==> src/rtl/visca_pkg.sv <==
// Shared VISCA constants, sequencer state type and the command-table contents.
// The table function is the single source of truth for every command byte.
package visca_pkg;

    localparam logic [7:0] VISCA_TERM  = 8'hFF;
    localparam logic [7:0] VISCA_BCAST = 8'h88;
    localparam int unsigned MERGE_BIT  = 8;

    localparam int unsigned CMD_ZOOM_STOP    = 0;
    localparam int unsigned CMD_ZOOM_TELE    = 1;
    localparam int unsigned CMD_ZOOM_WIDE    = 2;
    localparam int unsigned CMD_FOCUS_AUTO   = 3;
    localparam int unsigned CMD_FOCUS_MANUAL = 4;
    localparam int unsigned CMD_POWER_ON     = 5;
    localparam int unsigned CMD_POWER_OFF    = 6;
    localparam int unsigned CMD_IF_CLEAR     = 7;

    typedef enum logic [1:0] {
        ST_IDLE = 2'd0,
        ST_SEND = 2'd1,
        ST_DONE = 2'd2,
        ST_ERR  = 2'd3
    } seq_state_e;

    // Entry = {MERGE, byte}; byte 0 holds a default header that the sequencer replaces with the camera address.
    function automatic logic [8:0] visca_entry(input int unsigned id, input int unsigned idx);
        logic [8:0] e;
        e = {1'b0, VISCA_TERM};
        if (id > CMD_IF_CLEAR) begin
            e = {1'b0, VISCA_TERM};
        end else begin
            case (idx)
                32'd0: e = 9'h081;
                32'd1: e = 9'h001;
                32'd2: e = (id == CMD_IF_CLEAR) ? 9'h000 : 9'h004;
                32'd3: begin
                    case (id)
                        CMD_ZOOM_STOP, CMD_ZOOM_TELE, CMD_ZOOM_WIDE: e = 9'h007;
                        CMD_FOCUS_AUTO, CMD_FOCUS_MANUAL:            e = 9'h038;
                        CMD_POWER_ON, CMD_POWER_OFF:                 e = 9'h000;
                        CMD_IF_CLEAR:                                e = 9'h001;
                        default:                                     e = {1'b0, VISCA_TERM};
                    endcase
                end
                32'd4: begin
                    case (id)
                        CMD_ZOOM_STOP:    e = 9'h000;
                        CMD_ZOOM_TELE:    e = 9'h120;
                        CMD_ZOOM_WIDE:    e = 9'h130;
                        CMD_FOCUS_AUTO:   e = 9'h002;
                        CMD_FOCUS_MANUAL: e = 9'h003;
                        CMD_POWER_ON:     e = 9'h002;
                        CMD_POWER_OFF:    e = 9'h003;
                        default:          e = {1'b0, VISCA_TERM};
                    endcase
                end
                default: e = {1'b0, VISCA_TERM};
            endcase
        end
        return e;
    endfunction

    function automatic logic [7:0] visca_merge(input logic [8:0] entry, input logic [3:0] param);
        logic [7:0] r;
        if (entry[MERGE_BIT]) begin
            r = {entry[7:4], param};
        end else begin
            r = entry[7:0];
        end
        return r;
    endfunction

    function automatic logic [7:0] visca_hdr(input logic [2:0] cam);
        logic [7:0] r;
        if (cam != 3'd0) begin
            r = {5'b10000, cam};
        end else begin
            r = VISCA_BCAST;
        end
        return r;
    endfunction

endpackage

==> src/rtl/visca_cmd_seq_if.sv <==
// Command request and UART byte stream between control logic, sequencer and VISCA TX.
interface visca_cmd_seq_if #(
    parameter int unsigned IDW = 3
);
    logic           cmd_valid;
    logic           cmd_ready;
    logic [IDW-1:0] cmd_id;
    logic [3:0]     cmd_param;
    logic [2:0]     cam_addr;
    logic [7:0]     tx_data;
    logic           tx_valid;
    logic           tx_ready;
    logic           busy;
    logic           done;
    logic           err;

    modport master (
        output cmd_valid, cmd_id, cmd_param, cam_addr, tx_ready,
        input  cmd_ready, tx_data, tx_valid, busy, done, err
    );

    modport slave (
        input  cmd_valid, cmd_id, cmd_param, cam_addr, tx_ready,
        output cmd_ready, tx_data, tx_valid, busy, done, err
    );
endinterface

==> src/rtl/visca_cmd_rom.sv <==
// Command byte table with a registered read; address = {cmd_id, byte index}.
module visca_cmd_rom
    import visca_pkg::*;
#(
    parameter int unsigned NUM_CMD = 8,
    parameter int unsigned IDW     = 3,
    parameter int unsigned IW      = 4
) (
    input  logic              clk,
    input  logic              rst_n,
    input  logic [IDW+IW-1:0] addr_i,
    output logic [8:0]        data_o
);
    logic [8:0] data_q;

    // Slots beyond the configured command count read as terminators.
    always_ff @(posedge clk or negedge rst_n) begin
        if (!rst_n) begin
            data_q <= 9'h000;
        end else if (32'(addr_i[IDW+IW-1:IW]) < NUM_CMD) begin
            data_q <= visca_entry(32'(addr_i[IDW+IW-1:IW]), 32'(addr_i[IW-1:0]));
        end else begin
            data_q <= {1'b0, VISCA_TERM};
        end
    end

    assign data_o = data_q;
endmodule

==> src/rtl/visca_cmd_seq.sv <==
// VISCA command sequencer: streams one table command per request to the UART TX,
// patching the camera address into byte 0 and merging the parameter nibble.
module visca_cmd_seq
    import visca_pkg::*;
#(
    parameter int unsigned NUM_CMD = 8,
    parameter int unsigned MAX_LEN = 16
) (
    input  logic              clk,
    input  logic              rst_n,
    visca_cmd_seq_if.slave    bus
);
    localparam int unsigned IDW = (NUM_CMD > 1) ? $clog2(NUM_CMD) : 1;
    localparam int unsigned IW  = $clog2(MAX_LEN);

    seq_state_e     state_q;
    logic [IDW-1:0] id_q;
    logic [3:0]     param_q;
    logic [IW-1:0]  idx_q;
    logic           err_pend_q;
    logic [7:0]     tx_data_q;
    logic           tx_valid_q;
    logic           busy_q;
    logic           done_q;
    logic           err_q;
    logic           cmd_ready_q;

    logic [IDW-1:0] rom_id_d;
    logic [IW-1:0]  rom_idx_d;
    logic [8:0]     rom_entry_s;

    // The ROM runs one byte ahead so the following byte is ready on each handshake.
    always_comb begin
        rom_id_d  = id_q;
        rom_idx_d = idx_q + IW'(1);
        case (state_q)
            ST_IDLE: begin
                rom_id_d  = bus.cmd_id;
                rom_idx_d = IW'(1);
            end
            ST_SEND: begin
                if (bus.tx_ready) begin
                    rom_idx_d = idx_q + IW'(2);
                end else begin
                    rom_idx_d = idx_q + IW'(1);
                end
            end
            default: begin
                rom_id_d  = id_q;
                rom_idx_d = IW'(0);
            end
        endcase
    end

    visca_cmd_rom #(.NUM_CMD(NUM_CMD), .IDW(IDW), .IW(IW)) u_rom (
        .clk    (clk),
        .rst_n  (rst_n),
        .addr_i ({rom_id_d, rom_idx_d}),
        .data_o (rom_entry_s)
    );

    // Sequencer FSM with registered outputs.
    always_ff @(posedge clk or negedge rst_n) begin
        if (!rst_n) begin
            state_q     <= ST_IDLE;
            id_q        <= '0;
            param_q     <= 4'h0;
            idx_q       <= '0;
            err_pend_q  <= 1'b0;
            tx_data_q   <= 8'h00;
            tx_valid_q  <= 1'b0;
            busy_q      <= 1'b0;
            done_q      <= 1'b0;
            err_q       <= 1'b0;
            cmd_ready_q <= 1'b1;
        end else begin
            case (state_q)
                ST_IDLE: begin
                    if (bus.cmd_valid && cmd_ready_q) begin
                        id_q        <= bus.cmd_id;
                        param_q     <= bus.cmd_param;
                        idx_q       <= '0;
                        err_pend_q  <= 1'b0;
                        busy_q      <= 1'b1;
                        cmd_ready_q <= 1'b0;
                        if (32'(bus.cmd_id) >= NUM_CMD) begin
                            state_q <= ST_ERR;
                            err_q   <= 1'b1;
                        end else begin
                            state_q    <= ST_SEND;
                            tx_valid_q <= 1'b1;
                            tx_data_q  <= visca_hdr(bus.cam_addr);
                        end
                    end
                end
                ST_SEND: begin
                    if (bus.tx_ready) begin
                        if (tx_data_q == VISCA_TERM) begin
                            tx_valid_q <= 1'b0;
                            done_q     <= 1'b1;
                            err_q      <= err_pend_q;
                            state_q    <= ST_DONE;
                        end else if (idx_q == IW'(MAX_LEN - 2)) begin
                            // Table ran out of room without a terminator: close the frame.
                            tx_data_q  <= VISCA_TERM;
                            err_pend_q <= 1'b1;
                            idx_q      <= idx_q + IW'(1);
                        end else begin
                            tx_data_q <= visca_merge(rom_entry_s, param_q);
                            idx_q     <= idx_q + IW'(1);
                        end
                    end
                end
                ST_DONE, ST_ERR: begin
                    done_q      <= 1'b0;
                    err_q       <= 1'b0;
                    busy_q      <= 1'b0;
                    cmd_ready_q <= 1'b1;
                    state_q     <= ST_IDLE;
                end
                default: begin
                    tx_valid_q  <= 1'b0;
                    done_q      <= 1'b0;
                    err_q       <= 1'b0;
                    busy_q      <= 1'b0;
                    cmd_ready_q <= 1'b1;
                    state_q     <= ST_IDLE;
                end
            endcase
        end
    end

    assign bus.tx_data   = tx_data_q;
    assign bus.tx_valid  = tx_valid_q;
    assign bus.busy      = busy_q;
    assign bus.done      = done_q;
    assign bus.err       = err_q;
    assign bus.cmd_ready = cmd_ready_q;
endmodule
==> src/flat_wrapper.sv <==
// flat-port wrapper written by rule: the top's interface ports become plain ports
module visca_cmd_seq_flat import visca_pkg::*;
#(
    parameter int unsigned NUM_CMD = 8,
    parameter int unsigned MAX_LEN = 16
)
  (clk, rst_n, bus_cmd_valid, bus_cmd_id, bus_cmd_param, bus_cam_addr, bus_tx_ready, bus_cmd_ready, bus_tx_data, bus_tx_valid, bus_busy, bus_done, bus_err);
  visca_cmd_seq_if bus_i ();
  input  logic clk;
  input  logic rst_n;
  input wire logic [$bits(bus_i.cmd_valid)-1:0] bus_cmd_valid;
  input wire logic [$bits(bus_i.cmd_id)-1:0] bus_cmd_id;
  input wire logic [$bits(bus_i.cmd_param)-1:0] bus_cmd_param;
  input wire logic [$bits(bus_i.cam_addr)-1:0] bus_cam_addr;
  input wire logic [$bits(bus_i.tx_ready)-1:0] bus_tx_ready;
  output wire logic [$bits(bus_i.cmd_ready)-1:0] bus_cmd_ready;
  output wire logic [$bits(bus_i.tx_data)-1:0] bus_tx_data;
  output wire logic [$bits(bus_i.tx_valid)-1:0] bus_tx_valid;
  output wire logic [$bits(bus_i.busy)-1:0] bus_busy;
  output wire logic [$bits(bus_i.done)-1:0] bus_done;
  output wire logic [$bits(bus_i.err)-1:0] bus_err;
  assign bus_i.cmd_valid = bus_cmd_valid;
  assign bus_i.cmd_id = bus_cmd_id;
  assign bus_i.cmd_param = bus_cmd_param;
  assign bus_i.cam_addr = bus_cam_addr;
  assign bus_i.tx_ready = bus_tx_ready;
  assign bus_cmd_ready = bus_i.cmd_ready;
  assign bus_tx_data = bus_i.tx_data;
  assign bus_tx_valid = bus_i.tx_valid;
  assign bus_busy = bus_i.busy;
  assign bus_done = bus_i.done;
  assign bus_err = bus_i.err;
  visca_cmd_seq #(.NUM_CMD(NUM_CMD), .MAX_LEN(MAX_LEN)) u_core (.clk(clk), .rst_n(rst_n), .bus(bus_i));
endmodule
==> config.mk <==
export PLATFORM = ihp-sg13g2
export DESIGN_NAME = visca_cmd_seq_flat
export DESIGN_NICKNAME = d
export VERILOG_FILES = /design/src/rtl/visca_pkg.sv /design/src/rtl/visca_cmd_seq_if.sv /design/src/rtl/visca_cmd_rom.sv /design/src/rtl/visca_cmd_seq.sv /design/src/flat_wrapper.sv
export SDC_FILE = /design/constraint.sdc
export NUM_CORES = 1
export LEC_CHECK = 0
export ABC_AREA = 1
export BUFFER_PORTS_ARGS = -buffer_cell sg13g2_buf_4
export CAP_MARGIN = 10
export CORE_UTILIZATION = 58
export DETAILED_ROUTE_END_ITERATION = 8
export PLACE_DENSITY = 0.82
export SLEW_MARGIN = 20
export SYNTH_ARGS = -nofsm -noshare
export SYNTH_HDL_FRONTEND = slang
export SYNTH_SLANG_ARGS = --single-unit
==> constraint.sdc <==
create_clock -name clk -period 3.1 [get_ports clk]
set_input_delay 0.93 -clock clk [delete_from_list [all_inputs] [get_ports clk]]
set_output_delay 0.93 -clock clk [all_outputs]
set_load 0.02 [all_outputs]
After elaboration in Yosys (flattened, before gate mapping)
Memory sizes are Yosys's and may differ from the RTL's.
Cells that the tools add are included.
{ "op_classes": {"add_sub_neg": 2, "mul": 0, "div": 0, "n_lt_le_gt_ge": 0, "n_eq_ne": 21, "shift": 0, "muxes": 38, "n_bitwise": 0, "n_reduce_logical": 18} }
{ "ops": {"columns": ["cell", "n"], "rows": [
  ["9-bit case mux with 5 select lines", 2],
  ["8-bit 2-to-1 mux", 4],
  ["4-bit 2-to-1 mux", 6],
  ["4-bit case mux with 2 select lines", 2],
  ["8-bit case mux with 2 select lines", 1],
  ["3-bit equality test, second input constant", 4],
  ["1-bit case mux with 2 select lines", 6],
  ["1-bit 2-to-1 mux", 11],
  ["4-bit by 2-bit equality test with 1-bit output, second input constant", 2],
  ["8-bit equality test, second input constant", 1],
  ["4-bit AND reduction", 2],
  ["3-bit by 2-bit equality test with 1-bit output, second input constant", 2],
  ["2-bit 2-to-1 mux", 3],
  ["3-bit 2-to-1 mux", 2],
  ["2-bit by 1-bit != test with 1-bit output, second input constant", 3],
  ["2-bit case mux with 3 select lines", 1],
  ["3-bit AND reduction", 2],
  ["2-bit nonzero test", 3],
  ["2-bit OR reduction", 3],
  ["5-bit AND reduction", 1],
  ["4-bit by 1-bit adder with 4-bit output, second input constant", 1],
  ["4-bit by 2-bit adder with 4-bit output, second input constant", 1],
  ["2-bit equality test, second input constant", 2],
  ["4-bit by 1-bit equality test with 1-bit output, second input constant", 1],
  ["11 further kinds", 13]
]} }
{ "word_totals": {"register_bits": 36, "latchBits": 0, "ramBits": 0, "rom_bits": 48, "input_bits": 14, "out_inout_bits": 13, "elab_cells": 92, "n_memories": 1} }
{ "mem_list": {"columns": ["memory", "depth", "width", "read_ports", "rd_clocked_by_memory_dff", "write_ports", "line_no", "text"], "rows": [
  ["(no name shown)", 8, 6, 1, 0, 0, "visca_pkg.sv:37", "case (id)"]
]} }

Logic depth before layout (Yosys ltp)
{ "logic_depth": {"depth_word": 6, "depth_mapped": 10, "depth_no_buf": 10} }

Modules after synthesis
From an unflattened synthesis, not the netlist that was laid out.
{ "hier_totals": {"hier_cells": 219, "hier_area_um2": 3365.6} }
{ "modules_own_cells": {"columns": ["mod", "n_inst", "cells_per_inst", "area_each_um2", "seq_area_each_um2"], "rows": [
  ["visca_cmd_seq", 1, 167, 2556.4, 1322.7],
  ["visca_cmd_rom", 1, 52, 809.2, 440.9]
]} }

Least setup slack after synthesis
No wires, ideal clock.
{ "synth_path": {"path_kind": "input port to flip-flop", "from": "in bus_tx_ready", "to": "reg u_core.u_rom.data_q[2] (netlist: u_core.u_rom.data_o[2])", "setup_ns": 0.128, "t_arrival_ns": 1.618, "required_ns": 2.972, "slack_ns": 1.354, "stages": 9, "n_path_buf": 0, "cell_sequence": "inv_1 -> nand2_1 -> nand2_1 -> nand2_1 -> nand2_1 -> nor2_1 -> nand2_1 -> nand2_1 -> nand3_1"} }
{ "synth_between": {"elab_chain_cells": 4, "elab_cells_between_ends": 8, "cone_classes": "4 x eq/ne; 3 x mux; 1 x reduce/logical"} }
{ "synth_lines": {"columns": ["element", "line_no", "text"], "rows": [
  ["start, declared", "flat_wrapper.sv:15", "input wire logic [$bits(bus_i.tx_ready)-1:0] bus_tx_ready;"],
  ["4-bit 2-to-1 mux *", "visca_cmd_seq.sv:42", "if (bus.tx_ready) begin"],
  ["4-bit case mux with 2 select lines *", "visca_cmd_seq.sv:36", "case (state_q)"],
  ["4-bit by 3-bit equality test with 1-bit output, or another cell as far along", "visca_pkg.sv:32", "case (idx)"],
  ["9-bit case mux with 5 select lines *", "visca_pkg.sv:32", null],
  ["end signal, assigned", "visca_cmd_rom.sv:21", "data_q <= visca_entry(32'(addr_i[IDW+IW-1:IW]), 32'(addr_i[IW-1:0]));"],
  ["end signal, assigned", "visca_cmd_rom.sv:23", "data_q <= {1'b0, VISCA_TERM};"],
  ["end, declared", "visca_cmd_rom.sv:14", "logic [8:0] data_q;"]
]} }
Every way passes the cells marked *; elsewhere a longest branch is shown, timed or not.
A chain may end at the register's enable or synchronous reset.

Worst setup path after layout
{ "layout_path": {"from": "in bus_tx_ready", "to": "reg u_core.u_rom.data_q[5] (netlist: u_core.u_rom.data_o[5])"} }
The elaborated chain is that of the path after synthesis.

==> metrics <==
CP Capture Type=register; synth unique cells=21; worst path arrival time=1.87 ns; most frequent cells after synthesis=nand2_1, dfrbpq_1, inv_1, o21ai_1, nor2_1; drt first pass iters=4; die width=111 um; RR Endpoint=u_core.idx_q[3]; IO buf count=26; Detailed Route Iter0 Violations=80; Ports=27; Critical Path Start=bus_tx_ready; Setup WS pre-CTS=1.10 ns; RSZ-0062 raised after global routing=no; area grow syn2layout=16.1%; Ant. Diodes=0; Root Buffer=buf_4; Hold Crit Class=reg2reg; final hold violations=0; Compound-Gate Fraction of Synth Area=0.118; number of global-route vias before repair=1577; syn nets=248; starting density of the core=0.619; global-route wire length before repair=8900 um; FMAX=564 MHz; Clk pin slew, worst setup/hold paths=0.04 ns; pins over their fanout limit=0; Slew Limit Fails=0; Slew headroom=0.866; simple-gate share of the synthesized area=0.279; Clock Latency Late Sink=0.22 ns; sequential area share after synthesis=0.527; max-cap violations=0; NumNets Final=292; die area=12300 um^2; most common flop cell mapped by yosys=dfrbpq_1; Syn Inst Count=234; status=complete, no violations; CTS Hold Bufs=0; PostCTS Resize Cnt=0; std cell rows=19; total gr overflow=0; CTS Buf Count=9; setup violators final=0; clock sink total=36; Core ar.=5410 um^2; All-Layer GR Usage=0.0655; CP Data Required Time=3.19 ns; Tightest Pin Transition=0.335 ns; CTS Buffer Depth=2; Area contributors post-synth=dfrbpq_1, nand2_1, o21ai_1, inv_1, nor2_1; Worst Setup Start Kind=input port; largest net degree at the start of global routing=9; final hold slack=0.291 ns; VDD IR max=3.78 mV; CTS tree=done; Ys Warns=1; post-DR wirelength/cell=18.8 um; reg2reg setup slack=1.64 ns; Post-Syn Area=3350 um^2; initial antenna violation count=0; Worst setup endpoint=u_core.u_rom.data_o[5]; flops & latches, synth=36; PD cells=430 nW/um^2; Leak=114 nW; fillers=271; Die Ht=111 um; Final TNS setup=0 ns; Tcrit/Tclk final=0.572; post-DP HPWL=4180 um; Synth area leader=dfrbpq_1; gpl congestion=0.448; DRC Markers=0; largest family of logic cells by synthesized area=simple AND/OR/NAND/NOR gates; Total Wirelength=5250 um; antenna-violating nets left=0; xor/xnor share of the synthesized area=0; fin crit period=1.77 ns; Layout Skew=0.00515 ns; most frequent cell after synthesis=nand2_1; H-Tree Level Count=3; detailed-route via count=1572; share of layout cells above drive strength 1=0.139; worst r2r src=u_core.state_q[1]; worst r2r path cells=6; crit path kind=in2reg; Synth top area share=0.527; mux cell area share after synthesis=0; CP Max Fanout=6; postcts setup bufs=0; setup ws final=1.33 ns; average instance area after synthesis=14.3 um^2; TAP cells=0; vias per std cell=5.61
how the worst min path moves through the flow:
stage / from / endpoint / depth (start not counted)
2_1_floorplan: u_core.id_q[1] / u_core.id_q[1] / 2
3_3_place_gp: u_core.err_pend_q / u_core.err_pend_q / 2
3_5_place_dp: u_core.id_q[0] / u_core.id_q[0] / 2
4_1_cts: u_core.id_q[0] / u_core.id_q[0] / 2
5_1_grt: u_core.id_q[0] / u_core.id_q[0] / 2
6_report: u_core.id_q[0] / u_core.id_q[0] / 2
where the power goes:
part           switching, mW  total, mW  internal, mW
Combinational          0.317      0.527         0.209
Clock                  0.105      0.215         0.110
Sequential            0.0616      0.932         0.870
through the flow:
| step | area (um^2) | utilization | total power [mW] | cells |
|---|---|---|---|---|
| finish | 3890 | 0.719 | 1.67 | 280 |
| global route | 3890 | 0.719 | 1.79 | 280 |
| CTS | 3890 | 0.719 | 1.68 | 280 |
| detailed placement | 3740 | 0.691 | 1.47 | 267 |
| global placement | 3740 | 0.691 | 1.45 | 267 |
| floorplan | 3350 | - | 1.30 | 234 |
layer usage:
layer / wire length (um) / GRT usage
Metal5: 0 / 0
Metal3: 2280 / 0.100
Metal2: 2880 / 0.171
Metal4: 89 / 0
kinds of logic (layout without fill, tap and decap cells):
family | Yosys count | in the layout
buffers and inverters | 38 | 84
AOI/OAI and AO/OA | 43 | 43
and+or+nand+nor | 117 | 117
DFF | 36 | 36
area by class of cell:
class	instances	area, um^2	share of cell area
Sequential cell	36	1760	0.453
Multi-Input combinational cell	160	1330	0.342
Timing Repair Buffer	37	457	0.118
Inverter	34	187	0.0480
Clock buffer	9	131	0.0336
Clock inverter	4	21.8	0.00560
critical path: stages:
cell and delay, ns:
buf_4 0.07, inv_1 0.08, nand2_1 0.07, nand2_1 0.09, nand2_1 0.10, nand2_1 0.09
nor2_1 0.16, nand2_1 0.08, nand2_1 0.11, nand3_1 0.09
flip-flops by register name, summed over array words and instances, names as in the netlist:
signal	flops
u_core.bus.busy	1
u_core.bus.cmd_ready	1
u_core.bus.done	1
u_core.bus.err	1
u_core.bus.tx_data	8
u_core.bus.tx_valid	1
u_core.err_pend_q	1
u_core.id_q	3
u_core.idx_q	4
u_core.param_q	4
u_core.state_q	2
u_core.u_rom.data_o	9
cell usage in the layout, fill, tap and decap left out, drive strengths merged:
cell type	Yosys	routed
nand2b	6	6
dfrbpq	36	36
a21oi	12	12
nand3b	1	1
nand4	1	1
inv	34	38
o21ai	29	29
and4	2	2
nand2	60	60
a21o	1	1
a22oi	1	1
buf	4	46
nor2b	1	1
nand3	17	17
nor2	25	25
nor3	4	4
No activity file was read; power rests on OpenSTA's default activity.
